==> src/rtl/sipo_ctrl_pkg.sv <==
// Shared definitions for the SIPO frame controller: FSM state encoding and
// the bit-counter width helper.
package sipo_ctrl_pkg;

  typedef enum logic {
    ST_IDLE  = 1'b0,
    ST_SHIFT = 1'b1
  } state_e;

  // Counter width for a frame of `width` bits, never narrower than one bit.
  function automatic int unsigned cnt_w(input int unsigned width);
    int unsigned w;
    w = $clog2(width);
    return (w < 1) ? 1 : w;
  endfunction

endpackage

==> src/rtl/sipo_frame_ctrl_if.sv <==
// Serial-in / parallel-out frame bus. The master side drives the serial stream,
// frame control and the downstream ready; the slave side is the controller.
interface sipo_frame_ctrl_if #(
  parameter int unsigned WIDTH = 4
) ();
  import sipo_ctrl_pkg::*;

  localparam int unsigned CNTW = cnt_w(WIDTH);

  logic             START;
  logic             ABORT;
  logic             SI;
  logic             SI_EN;
  logic [WIDTH-1:0] PO_DATA;
  logic             PO_VALID;
  logic             PO_READY;
  logic             BUSY;
  logic [CNTW-1:0]  BIT_CNT;
  logic             OVERRUN;
  logic             CLR_OVR;

  modport master (
    output START, ABORT, SI, SI_EN, PO_READY, CLR_OVR,
    input  PO_DATA, PO_VALID, BUSY, BIT_CNT, OVERRUN
  );

  modport slave (
    input  START, ABORT, SI, SI_EN, PO_READY, CLR_OVR,
    output PO_DATA, PO_VALID, BUSY, BIT_CNT, OVERRUN
  );

endinterface

==> src/rtl/sipo_shift_core.sv <==
// Bare shift register: cleared at frame start, shifts one bit per strobe.
module sipo_shift_core #(
  parameter int unsigned WIDTH     = 4,
  parameter bit          MSB_FIRST = 1'b1
) (
  input  logic             CLK,
  input  logic             CLR,
  input  logic             LOAD_ZERO,
  input  logic             SHIFT_EN,
  input  logic             SI,
  output logic [WIDTH-1:0] SR
);

  logic [WIDTH-1:0] sr_q;

  // Clear has priority over shift; MSB_FIRST picks the shift direction.
  always_ff @(posedge CLK) begin
    if (CLR || LOAD_ZERO) begin
      sr_q <= '0;
    end else if (SHIFT_EN) begin
      if (MSB_FIRST) begin
        sr_q <= {sr_q[WIDTH-2:0], SI};
      end else begin
        sr_q <= {SI, sr_q[WIDTH-1:1]};
      end
    end
  end

  assign SR = sr_q;

endmodule

==> src/rtl/sipo_frame_ctrl.sv <==
// Frame controller: counts WIDTH strobed bits into the shift core, moves the
// finished word into a holding register and hands it downstream with
// valid/ready, flagging words dropped under backpressure.
module sipo_frame_ctrl
  import sipo_ctrl_pkg::*;
#(
  parameter int unsigned WIDTH     = 4,
  parameter bit          MSB_FIRST = 1'b1
) (
  input logic                CLK,
  input logic                CLR,
  sipo_frame_ctrl_if.slave   bus
);

  localparam int unsigned CNTW = cnt_w(WIDTH);

  state_e           state_q;
  logic [CNTW-1:0]  cnt_q;
  logic [WIDTH-1:0] sr;
  logic [WIDTH-1:0] sr_next;
  logic [WIDTH-1:0] po_data_q;
  logic             po_valid_q;
  logic             ovr_q;

  logic start_ok, shift_en, last_bit, complete, accept, drop;

  // Frame control decode; ABORT masks both frame start and shifting.
  always_comb begin
    start_ok = (state_q == ST_IDLE) && bus.START && !bus.ABORT;
    shift_en = (state_q == ST_SHIFT) && bus.SI_EN && !bus.ABORT;
    last_bit = (cnt_q == CNTW'(WIDTH - 1));
    complete = shift_en && last_bit;
    // A pending word consumed on this same edge makes room for the new one.
    accept   = complete && (!po_valid_q || bus.PO_READY);
    drop     = complete && po_valid_q && !bus.PO_READY;
  end

  // Value the shift core will hold after this edge, captured on completion.
  always_comb begin
    if (MSB_FIRST) begin
      sr_next = {sr[WIDTH-2:0], bus.SI};
    end else begin
      sr_next = {bus.SI, sr[WIDTH-1:1]};
    end
  end

  sipo_shift_core #(
    .WIDTH     (WIDTH),
    .MSB_FIRST (MSB_FIRST)
  ) u_core (
    .CLK       (CLK),
    .CLR       (CLR),
    .LOAD_ZERO (start_ok),
    .SHIFT_EN  (shift_en),
    .SI        (bus.SI),
    .SR        (sr)
  );

  // Frame FSM and bit counter.
  always_ff @(posedge CLK) begin
    if (CLR) begin
      state_q <= ST_IDLE;
      cnt_q   <= '0;
    end else begin
      unique case (state_q)
        ST_IDLE: begin
          if (start_ok) begin
            state_q <= ST_SHIFT;
            cnt_q   <= '0;
          end
        end
        ST_SHIFT: begin
          if (bus.ABORT) begin
            state_q <= ST_IDLE;
            cnt_q   <= '0;
          end else if (bus.SI_EN) begin
            if (last_bit) begin
              state_q <= ST_IDLE;
              cnt_q   <= '0;
            end else begin
              cnt_q <= cnt_q + CNTW'(1);
            end
          end
        end
        default: begin
          state_q <= ST_IDLE;
          cnt_q   <= '0;
        end
      endcase
    end
  end

  // Output holding register, valid/ready handshake and sticky overrun.
  always_ff @(posedge CLK) begin
    if (CLR) begin
      po_data_q  <= '0;
      po_valid_q <= 1'b0;
      ovr_q      <= 1'b0;
    end else begin
      if (accept) begin
        po_data_q  <= sr_next;
        po_valid_q <= 1'b1;
      end else if (po_valid_q && bus.PO_READY) begin
        po_valid_q <= 1'b0;
      end
      // A new overrun wins over a same-edge clear.
      if (drop) begin
        ovr_q <= 1'b1;
      end else if (bus.CLR_OVR) begin
        ovr_q <= 1'b0;
      end
    end
  end

  assign bus.PO_DATA  = po_data_q;
  assign bus.PO_VALID = po_valid_q;
  assign bus.BUSY     = (state_q == ST_SHIFT);
  assign bus.BIT_CNT  = cnt_q;
  assign bus.OVERRUN  = ovr_q;

endmodule
==> src/flat_wrapper.sv <==
// flat-port wrapper written by rule: the top's interface ports become plain ports
module sipo_frame_ctrl_flat import sipo_ctrl_pkg::*;
#(
  parameter int unsigned WIDTH     = 4,
  parameter bit          MSB_FIRST = 1'b1
)
  (CLK, CLR, bus_START, bus_ABORT, bus_SI, bus_SI_EN, bus_PO_READY, bus_CLR_OVR, bus_PO_DATA, bus_PO_VALID, bus_BUSY, bus_BIT_CNT, bus_OVERRUN);
  sipo_frame_ctrl_if #(.WIDTH(WIDTH)) bus_i ();
  input logic CLK;
  input logic CLR;
  input wire logic [$bits(bus_i.START)-1:0] bus_START;
  input wire logic [$bits(bus_i.ABORT)-1:0] bus_ABORT;
  input wire logic [$bits(bus_i.SI)-1:0] bus_SI;
  input wire logic [$bits(bus_i.SI_EN)-1:0] bus_SI_EN;
  input wire logic [$bits(bus_i.PO_READY)-1:0] bus_PO_READY;
  input wire logic [$bits(bus_i.CLR_OVR)-1:0] bus_CLR_OVR;
  output wire logic [$bits(bus_i.PO_DATA)-1:0] bus_PO_DATA;
  output wire logic [$bits(bus_i.PO_VALID)-1:0] bus_PO_VALID;
  output wire logic [$bits(bus_i.BUSY)-1:0] bus_BUSY;
  output wire logic [$bits(bus_i.BIT_CNT)-1:0] bus_BIT_CNT;
  output wire logic [$bits(bus_i.OVERRUN)-1:0] bus_OVERRUN;
  assign bus_i.START = bus_START;
  assign bus_i.ABORT = bus_ABORT;
  assign bus_i.SI = bus_SI;
  assign bus_i.SI_EN = bus_SI_EN;
  assign bus_i.PO_READY = bus_PO_READY;
  assign bus_i.CLR_OVR = bus_CLR_OVR;
  assign bus_PO_DATA = bus_i.PO_DATA;
  assign bus_PO_VALID = bus_i.PO_VALID;
  assign bus_BUSY = bus_i.BUSY;
  assign bus_BIT_CNT = bus_i.BIT_CNT;
  assign bus_OVERRUN = bus_i.OVERRUN;
  sipo_frame_ctrl #(.WIDTH(WIDTH), .MSB_FIRST(MSB_FIRST)) u_core (.CLK(CLK), .CLR(CLR), .bus(bus_i));
endmodule
==> config.mk <==
export PLATFORM = asap7
export DESIGN_NAME = sipo_frame_ctrl_flat
export DESIGN_NICKNAME = d
export VERILOG_FILES = /design/src/rtl/sipo_ctrl_pkg.sv /design/src/rtl/sipo_frame_ctrl_if.sv /design/src/rtl/sipo_shift_core.sv /design/src/rtl/sipo_frame_ctrl.sv /design/src/flat_wrapper.sv
export SDC_FILE = /design/constraint.sdc
export NUM_CORES = 1
export LEC_CHECK = 0
export ABC_CLOCK_PERIOD_IN_PS = 430
export BUFFER_PORTS_ARGS = -buffer_cell BUFx2_ASAP7_75t_R
export CORE_AREA = 2 2 6.1 6.3
export CORNER = TC
export DETAILED_ROUTE_END_ITERATION = 8
export DIE_AREA = 0 0 8.1 8.3
export PLACE_DENSITY = 0.83
export SETUP_SLACK_MARGIN = 30.0
export SLEW_MARGIN = 20
export SYNTH_ARGS = -nofsm -noshare
export SYNTH_HDL_FRONTEND = slang
export SYNTH_SLANG_ARGS = --single-unit
==> constraint.sdc <==
# times in ps, capacitances in fF
create_clock -name CLK -period 430 [get_ports CLK]
set_input_delay 86 -clock CLK [delete_from_list [all_inputs] [get_ports CLK]]
set_output_delay 86 -clock CLK [all_outputs]
set_load 2 [all_outputs]
==> impl_metrics.csv, run 1 <==
group,metric,value,unit
outcome,status,"complete, no violations",
yosys,netlist_instances,66,
placed_design,hpwlAfterDp,123,um
min_path,hold_start,"CLR",
cts,htree_num_levels,1,
cts,clk_pin_slew,24,ps
power,seqPwrFrac,54.4,%
global_routing,grt_first_pass_wirelength,243,um
die,ioPinCount,17,
yosys,synthAdderAreaFrac,0,%
power,internal_power,47.0,uW
cts,ctsHoldBuffers,0,
drt,postRouteAntennaNets,0,
setup_path,reg2reg_slack,198,ps
die,coreArea,16.2,um^2
yosys,yosys_register_bits,12,
die,fp.dieArea,67.2,um^2
yosys,yosys.area_share.xor_xnor,0,%
yosys,ys_types,16,
drt,post_drt_wl_per_cell,1.30,um
flow_run,drv_cap,0,
power,leakagePower,0.00915,uW
yosys,syn_area,8.25,um^2
placed_design,gp_congestion,0.499,
global_routing,track_usage,2.80,%
min_path,hold_end,"u_core.bus.PO_VALID",
timing,hold_ws,57.2,ps
power,clockPowerShare,37.3,%
power,ir_drop,1.54,mV
global_routing,grt_start_max_net_pins,9,
power,power.density,5920,nW/um^2
setup_path,critPathKind,"reg -> out",
timing,rsz0062_at_grt,"false",
layout,area_delta_synth_final,27.0,%
cts,cts_made_buffers,3,
timing,hold_viol,0,
timing,setup_tns,0,ps
timing,worst_slew_pin_slew,69.1,ps
layout,fillCellCount,81,
layout,drive_gt1_share,38.8,%
setup_path,reg2regPathDepth,4,
die,die_x,8.10,um
setup_path,worstPathArrival,164,ps
setup_path,crit_required,344,ps
setup_path,r2r_start,"u_core.bus.BUSY",
drt,routed_via_density,5.03,
drt,routed_wl,149,um
min_path,hold_path_class,"in -> reg",
layout,diodes,0,
yosys,synth_warnings,1,
drt,drtIter0Drc,10,
cts,postCtsSetupBuffers,0,
die,die_h,8.30,um
cts,cts_sinks,12,
layout,nets,94,
timing,final.period_utilization,58.2,%
die,start_util,51.0,%
placed_design,dp_cells,111,
min_path,min_path_cells,2,
cts,cts_root_buffer,"BUFx2",
timing,setup_viol,0,
timing,slew_headroom,78.4,%
cts,cts_buffer_depth,2,
power,p_sw,15.0,uW
yosys,yosysSeqAreaShare,42.4,%
yosys,synth_comb_area_leader,"compound AO/OA/AOI/OAI gates",
timing,fin_crit,250,ps
yosys,synth-compound-area-share,24.7,%
setup_path,r2r_end,"u_core.bus.PO_DATA[3]",
setup_path,critical_path.max_fanout,7,
layout,layout_commonest_cell,"BUFx2",
drt,vias,578,
yosys,syn_avg_cell_area,0.125,um^2
setup_path,startpoint_type,"register",
global_routing,overflow,0,
die,rows,15,
drt,drc,0,
timing,slew_violations,0,
drt,drt_pass1_iterations,2,
power,p_sw_share,24.2,%
timing,finalClockSkew,2.39,ps
cts,cts_tree,"done",
yosys,synth_nets,74,
timing,max_freq,4000,MHz
placed_design,portBuffers,16,
yosys,synthSimpleGateAreaFrac,23.1,%
global_routing,first_global_vias,561,
layout,finalNonFillerCells,115,
setup_path,worstSetupEndpointType,"output pin",
cts,cts_resized,0,
layout,layout_common_cells,"BUFx2, INVx1, DFFHQNx1",
cts,clk_latency,41,ps
power,comb_power_share,8.4,%
-- worst max-delay path, cell delays in order, from the launching register on --
cell and delay [ps]:
DFFHQNx1 72, INVx1 24, BUFx2 26
-- cell families (layout without fill, tap and decap cells) --
logic type / after synthesis / after routing
compound gates: 17 / 17
buf+inv: 16 / 35
flops: 12 / 12
simple gates: 21 / 21
-- synth_stat cells --
cell type | count | area [um^2]
INVx1 | 15 | 0.656
DFFHQNx1 | 12 | 3.50
NAND2x1 | 6 | 0.525
OA211x2 | 6 | 0.700
NOR2x1 | 4 | 0.350
OA21x2 | 4 | 0.408
AOI211x1 | 3 | 0.525
OR2x2 | 3 | 0.262
AND3x1 | 2 | 0.175
AO21x1 | 2 | 0.175
AOI21x1 | 2 | 0.233
OR3x1 | 2 | 0.175
OR4x1 | 2 | 0.204
AND4x1 | 1 | 0.102
BUFx6f | 1 | 0.146
OR5x1 | 1 | 0.117
-- sequential cells by signal (all words and copies together) (netlist names) --
signal,cells
u_core.bus.PO_VALID,1
u_core.bus.OVERRUN,1
u_core.bus.BIT_CNT,2
u_core.u_core.SR,3
u_core.bus.BUSY,1
u_core.bus.PO_DATA,4
-- power groups by stage --
stage	Combinational [uW]	Clock, uW	Sequential, uW
global placement	5.14	0	35.1
global route	5.45	24.6	33.7
floorplan	2.87	0	35.1
detailed placement	5.21	0	35.1
CTS	5.23	22.8	33.7
finish	5.20	23.1	33.7
-- final cells by class --
cell class | instances | area [um^2] | share of cell area, %
clock buffers | 4 | 0.335 | 3.20
well taps | 30 | 0.875 | 8.34
repair buffers | 16 | 1.17 | 11.1
inverters | 15 | 0.656 | 6.26
flip-flops and latches | 12 | 3.50 | 33.4
multi-input cells | 38 | 3.95 | 37.7
-- through the flow --
| step | util, % | area [um^2] | setup slack (ps) | total power (uW) |
|---|---|---|---|---|
| global placement | 62.7 | 10.1 | 159 | 40.3 |
| CTS | 64.8 | 10.5 | 179 | 61.7 |
| global route | 64.8 | 10.5 | 173 | 63.8 |
| floorplan | - | 8.25 | 197 | 38.0 |
| finish | 64.8 | 10.5 | 180 | 62.0 |
| detailed placement | 62.7 | 10.1 | 157 | 40.3 |
-- worst max-delay path by stage --
stage | startpoint | endpoint | slack, ps | cells after the start
detailed placement | bus_ABORT | u_core.bus.PO_DATA[0] | 157 | 5
global route | u_core.bus.BIT_CNT[0] | bus_BIT_CNT[0] | 173 | 2
CTS | u_core.bus.BIT_CNT[0] | bus_BIT_CNT[0] | 179 | 2
global placement | bus_ABORT | u_core.bus.PO_DATA[1] | 159 | 5
floorplan | bus_ABORT | u_core.bus.PO_DATA[0] | 197 | 5
finish | u_core.bus.BIT_CNT[0] | bus_BIT_CNT[0] | 180 | 2
-- routing by layer --
| layer | global-route usage, % | vias to the layer above | wire length (um) |
|---|---|---|---|
| M4 | 1.20 | 12 | 15 |
| M3 | 4.32 | 33 | 57 |
| M7 | 0 | - | 0 |
| M1 | - | 258 | - |
| M6 | 0 | 0 | 0 |
| M2 | 5.99 | 275 | 62 |
| M5 | 2.49 | 0 | 13 |
(Power assumes the default switching activity.)
==> run 2: changes to the inputs <==
ABC_AREA = 1   (was unset)
ABC_CLOCK_PERIOD_IN_PS = 248   (was 430)
CORE_AREA = unset   (was 2 2 6.1 6.3)
CORE_MARGIN = 2   (was unset)
CORE_UTILIZATION = 52   (was unset)
DIE_AREA = unset   (was 0 0 8.1 8.3)
PLACE_DENSITY = 0.84   (was 0.83)
clock period = 248 ps   (was 430 ps; I/O delays follow)
==> impl_metrics.csv, run 2 <==
group,metric,value,unit
layout,layout_commonest_cell,"BUFx2",
global_routing,grt_start_max_net_pins,9,
setup_path,worstSetupEndpointType,"output pin",
drt,postRouteAntennaNets,0,
cts,ctsHoldBuffers,0,
die,fp.dieArea,67.3,um^2
setup_path,path_cells,"INVx1 > BUFx2",
placed_design,portBuffers,16,
yosys,yosys.area_share.xor_xnor,0,%
placed_design,gp_congestion,0.492,
setup_path,r2r_start,"u_core.bus.BUSY",
global_routing,overflow,0,
yosys,yosysMostFrequentCell,"INVx1",
cts,cts_root_buffer,"BUFx2",
yosys,synthTopCellsByArea,"DFFHQNx1, AOI21x1, NAND3x1",
drt,drc,0,
die,ioPinCount,17,
layout,fillCellCount,93,
setup_path,worstPathArrival,157,ps
yosys,synth_warnings,1,
setup_path,max_stage_delay,68,ps
min_path,min_path_cells,2,
timing,setup_ws,41.1,ps
drt,drtIter0Drc,19,
timing,setup_tns,0,ps
yosys,ys.flop_type,"DFFHQNx1",
cts,cts_tree,"done",
timing,slew_violations,0,
yosys,synthAdderAreaFrac,0,%
layout,diodes,0,
yosys,yosysSeqAreaShare,38.0,%
die,rows,14,
global_routing,first_global_vias,662,
setup_path,crit_required,198,ps
cts,cts_made_buffers,3,
timing,slew_headroom,80.3,%
die,die_x,8.21,um
yosys,syn_area,9.20,um^2
placed_design,place_ws,53.3,ps
min_path,hold_path_class,"in -> reg",
layout,nets,101,
placed_design,hpwlAfterDp,147,um
drt,routed_via_density,5.16,
drt,post_drt_wl_per_cell,1.40,um
yosys,netlist_instances,72,
timing,final.period_utilization,83.4,%
min_path,hold_end,"u_core.bus.BUSY",
die,coreArea,15.5,um^2
min_path,hold_start,"CLR",
power,power.density,9380,nW/um^2
yosys,ys_types,16,
timing,finalClockSkew,2.49,ps
global_routing,track_usage,3.40,%
yosys,synth.top_cell.area_share,38.0,%
die,start_util,59.3,%
yosys,yosys.area.top_type,"DFFHQNx1",
layout,area_delta_synth_final,25.4,%
setup_path,cpMaxStageDelayCell,"DFFHQNx1",
setup_path,r2r_end,"u_core.bus.PO_DATA[2]",
power,leakagePower,0.00958,uW
timing,setup_viol,0,
setup_path,reg2reg_slack,53,ps
cts,cts_buffer_depth,2,
setup_path,reg2regPathDepth,5,
yosys,synth_common_cells,"INVx1, DFFHQNx1, NOR2x1",
setup_path,startpoint_type,"register",
yosys,synthSimpleGateAreaFrac,26.8,%
cts,htree_num_levels,1,
yosys,syn_avg_cell_area,0.128,um^2
yosys,synth_nets,80,
power,ir_drop,2.26,mV
timing,rsz0062_at_grt,"false",
setup_path,critical_path.max_fanout,4,
flow_run,drv_cap,0,
yosys,yosys_register_bits,12,
timing,worst_slew_pin_slew,63.2,ps
yosys,synth-compound-area-share,26.1,%
timing,hold_viol,0,
timing,fin_crit,207,ps
yosys,synth_comb_area_leader,"simple AND/OR/NAND/NOR gates",
cts,cts_sinks,12,
global_routing,grt_first_pass_wirelength,294,um
layout,largest_register_ffs,4,
outcome,status,"complete, no violations",
drt,vias,619,
drt,drt_pass1_iterations,2,
timing,max_freq,4830,MHz
cts,postCtsSetupBuffers,0,
layout,multi_input_area,4.87,um^2
yosys,synthArstFlopShare,0,%
setup_path,critPathKind,"reg -> out",
die,die_h,8.21,um
layout,register_area,3.50,um^2
power,power.total,108,uW
cts,cts_resized,0,
cts,clk_latency,41,ps
layout,layout_common_cells,"BUFx2, INVx1, DFFHQNx1",
cts,clk_pin_slew,24,ps
drt,routed_wl,168,um
layout,drive_gt1_share,30.4,%
[run 2: changes by cell type in the layout (fill, tap and decap cells not counted), moves of 2 or more]
| cell | change |
|---|---|
| OR4x1 | -2 |
| NOR2x2 | +2 |
| OR2x2 | -3 |
| NAND2x1 | -3 |
| AOI21x1 | +5 |
| OA211x2 | -6 |
| NOR2x1 | +5 |
| OAI21x1 | +5 |
| NAND3x1 | +5 |
[run 2: worst max-delay path by stage]
stage                               start                    end  slack (ps)  cells past startpoint
floorplan                 u_core.bus.BUSY  u_core.bus.BIT_CNT[1]          66                      6
CTS                 u_core.bus.BIT_CNT[0]         bus_BIT_CNT[0]          41                      2
global placement                bus_ABORT  u_core.bus.PO_DATA[2]          56                      6
global route        u_core.bus.BIT_CNT[0]         bus_BIT_CNT[0]          35                      2
detailed placement              bus_ABORT  u_core.bus.PO_DATA[2]          53                      6
finish              u_core.bus.BIT_CNT[0]         bus_BIT_CNT[0]          41                      2
[run 2: report_power, final]
| group | switching [uW] | leakage (uW) | internal [uW] |
|---|---|---|---|
| clock | 20.0 | 0.000341 | 19.7 |
| combinational | 6.26 | 0.00661 | 3.61 |
| sequential | 0.713 | 0.00263 | 57.9 |
[run 2: critical path: cells and delay by family (launching register included)]
| kind | cells | cell delay (ps) |
|---|---|---|
| DFF | 1 | 68 |
| buffers and inverters | 2 | 48 |
[run 2: kinds of logic after synthesis]
| logic type | Yosys count |
|---|---|
| buf+inv | 18 |
| compound gates | 20 |
| simple gates | 22 |
| flops | 12 |
[run 2: layout make-up]
type	count	area share, %
clock buffer	4	2.91
tap	28	7.08
multi-input combinational	42	42.2
inverter	17	6.57
sequential	12	30.3
timing repair buffer	17	10.9
[run 2: per-layer routing]
metal / wire length (um) / up-vias / GRT usage (%) / share of wire [%]
M1: - / 267 / - / -
M2: 60 / 318 / 6.52 / 36
M3: 79 / 23 / 6.32 / 47
M4: 13 / 11 / 1.93 / 7.7
M5: 14 / 0 / 1.96 / 8.3
M6: 0 / 0 / 0 / 0
M7: 0 / - / 0 / 0
[run 2: stage by stage]
step           std cells  hold slack [ps]  area (um^2)  util, %
2_1_floorplan         72             56.1         9.20        -
3_3_place_gp         116             58.0         11.2     72.2
3_5_place_dp         116             57.9         11.2     72.2
4_1_cts              120             31.7         11.5     74.3
5_1_grt              120             31.9         11.5     74.3
6_report             120             30.8         11.5     74.3
==> run 3: changes to the inputs <==
ABC_AREA = 0   (was 1)
ABC_CLOCK_PERIOD_IN_PS = 195   (was 248)
CORE_UTILIZATION = 50   (was 52)
PLACE_DENSITY = 0.83   (was 0.84)
clock period = 195 ps   (was 248 ps; I/O delays follow)
==> impl_metrics.csv, run 3 (same netlist as run 1, synthesis figures left out) <==
group,metric,value,unit
setup_path,crit_end,"u_core.bus.PO_DATA[2]",
global_routing,grt_first_pass_wirelength,315,um
setup_path,critical_path.startpoint,"u_core.bus.BUSY",
layout,diodes,0,
drt,routed_wl,194,um
cts,cts_tree,"done",
layout,largest_register_ffs,4,
drt,drc,0,
drt,highest_layer,"M5",
drt,m2_length,70,um
timing,worst_slew_pin_slew,45.3,ps
drt,post_drt_wl_per_cell,1.48,um
placed_design,hpwlAfterDp,140,um
min_path,hold_start,"CLR",
global_routing,overflow,0,
timing,hold_viol,0,
global_routing,track_usage,3.83,%
timing,max_freq,4840,MHz
cts,cts_sinks,12,
setup_path,r2r_end,"u_core.bus.PO_DATA[2]",
die,start_util,54.6,%
drt,wl_m4,19,um
cts,cts_buffer_depth,2,
setup_path,critPathKind,"reg -> reg",
power,power.density,10200,nW/um^2
drt,vias,706,
cts,cts_made_buffers,3,
timing,finalClockSkew,2.14,ps
cts,clk_latency,40,ps
layout,layout_commonest_cell,"BUFx3",
timing,setup_viol,4,
setup_path,worstPathArrival,235,ps
setup_path,reg2regPathDepth,4,
setup_path,reg2reg_slack,-12,ps
cts,htree_num_levels,1,
drt,postRouteAntennaNets,0,
setup_path,startpoint_type,"register",
timing,fin_crit,207,ps
cts,clk_pin_slew,21,ps
layout,drive_gt1_share,57.3,%
global_routing,grt_start_max_net_pins,9,
placed_design,gp_congestion,0.505,
layout,design_area,12.8,um^2
min_path,hold_path_class,"in -> reg",
timing,rsz0062_at_grt,"true",
outcome,status,"finished, violations left",
layout,area_delta_synth_final,55.7,%
die,coreArea,15.1,um^2
die,die_h,8.06,um
die,ioPinCount,17,
power,leakagePower,0.0149,uW
placed_design,place_ws,-22.7,ps
timing,setup_ws,-11.5,ps
die,fp.dieArea,65.0,um^2
power,ir_drop,2.76,mV
timing,final.period_utilization,106,%
layout,nets,113,
global_routing,first_global_vias,685,
drt,drtIter0Drc,12,
flow_run,drv_cap,0,
power,power.total,131,uW
setup_path,worstSetupEndpointType,"register",
placed_design,placed_cell_area,10.9,um^2
drt,wl_m3,94,um
outcome,violations,"setup timing",
timing,slew_headroom,85.8,%
drt,routed_via_density,5.39,
timing,slew_violations,0,
drt,drt_pass1_iterations,3,
die,rows,14,
die,die_x,8.06,um
setup_path,critical_path.max_fanout,8,
setup_path,crit_required,224,ps
setup_path,r2r_start,"u_core.bus.BUSY",
timing,setup_tns,-44.7,ps
layout,layout_common_cells,"BUFx3, DFFHQNx1, INVx1",
cts,cts_root_buffer,"BUFx2",
placed_design,portBuffers,16,
==> run 3: area by class of cell <==
| type | instances | area [um^2] |
|---|---|---|
| Fill cell | 74 | 2.26 |
| Tap cell | 28 | 0.816 |
| Multi-Input combinational cell | 38 | 4.14 |
| Sequential cell | 12 | 3.50 |
| Timing Repair Buffer | 35 | 3.43 |
| Clock buffer | 3 | 0.219 |
| Inverter | 15 | 0.744 |
==> run 3: worst min path at each step <==
stage                                      to  slack, ps  cells after the start
after floorplan            u_core.bus.OVERRUN         34                      1
after global placement    u_core.bus.PO_VALID         58                      2
after detailed placement  u_core.bus.PO_VALID         58                      2
after CTS                 u_core.bus.PO_VALID         11                      2
after global routing      u_core.bus.PO_VALID         11                      2
final                     u_core.bus.PO_VALID         14                      2
==> run 3: report_power, final <==
part	internal (uW)	total [uW]	switching, uW
clock	15.9	37.9	22.0
sequential	73.6	74.1	0.525
combinational	9.63	18.6	8.98
total	99.1	131	31.5
==> run 3: timing repair <==
item / CTS / global route
setup buffers: 8 / 2
resized for setup: 25 / 2
hold buffers: 0 / 0
endpoints found under the setup margin: 20 / 21
pin swaps: 9 / 2
==> run 3: through the flow <==
| step | utilization [%] | hold slack (ps) | instances |
|---|---|---|---|
| after global placement | 72.4 | 57.6 | 118 |
| after floorplan | - | 33.7 | 66 |
| after global routing | 85.0 | 11.1 | 131 |
| after CTS | 83.1 | 11.3 | 129 |
| final | 85.0 | 13.6 | 131 |
| after detailed placement | 72.4 | 57.9 | 118 |
==> run 3: worst max-delay path, stage by stage, from the launching register on <==
cell and delay (ps):
DFFHQNx1 55, OR2x2 26, OR5x2 69, NAND2x1 17, OA211x2 28
==> run 3: per-layer routing <==
| layer | vias up | GRT usage, % |
|---|---|---|
| M1 | 295 | - |
| M2 | 362 | 7.05 |
| M3 | 38 | 7.51 |
| M4 | 11 | 2.79 |
| M5 | 0 | 1.38 |
| M6 | 0 | 0 |
| M7 | - | 0 |
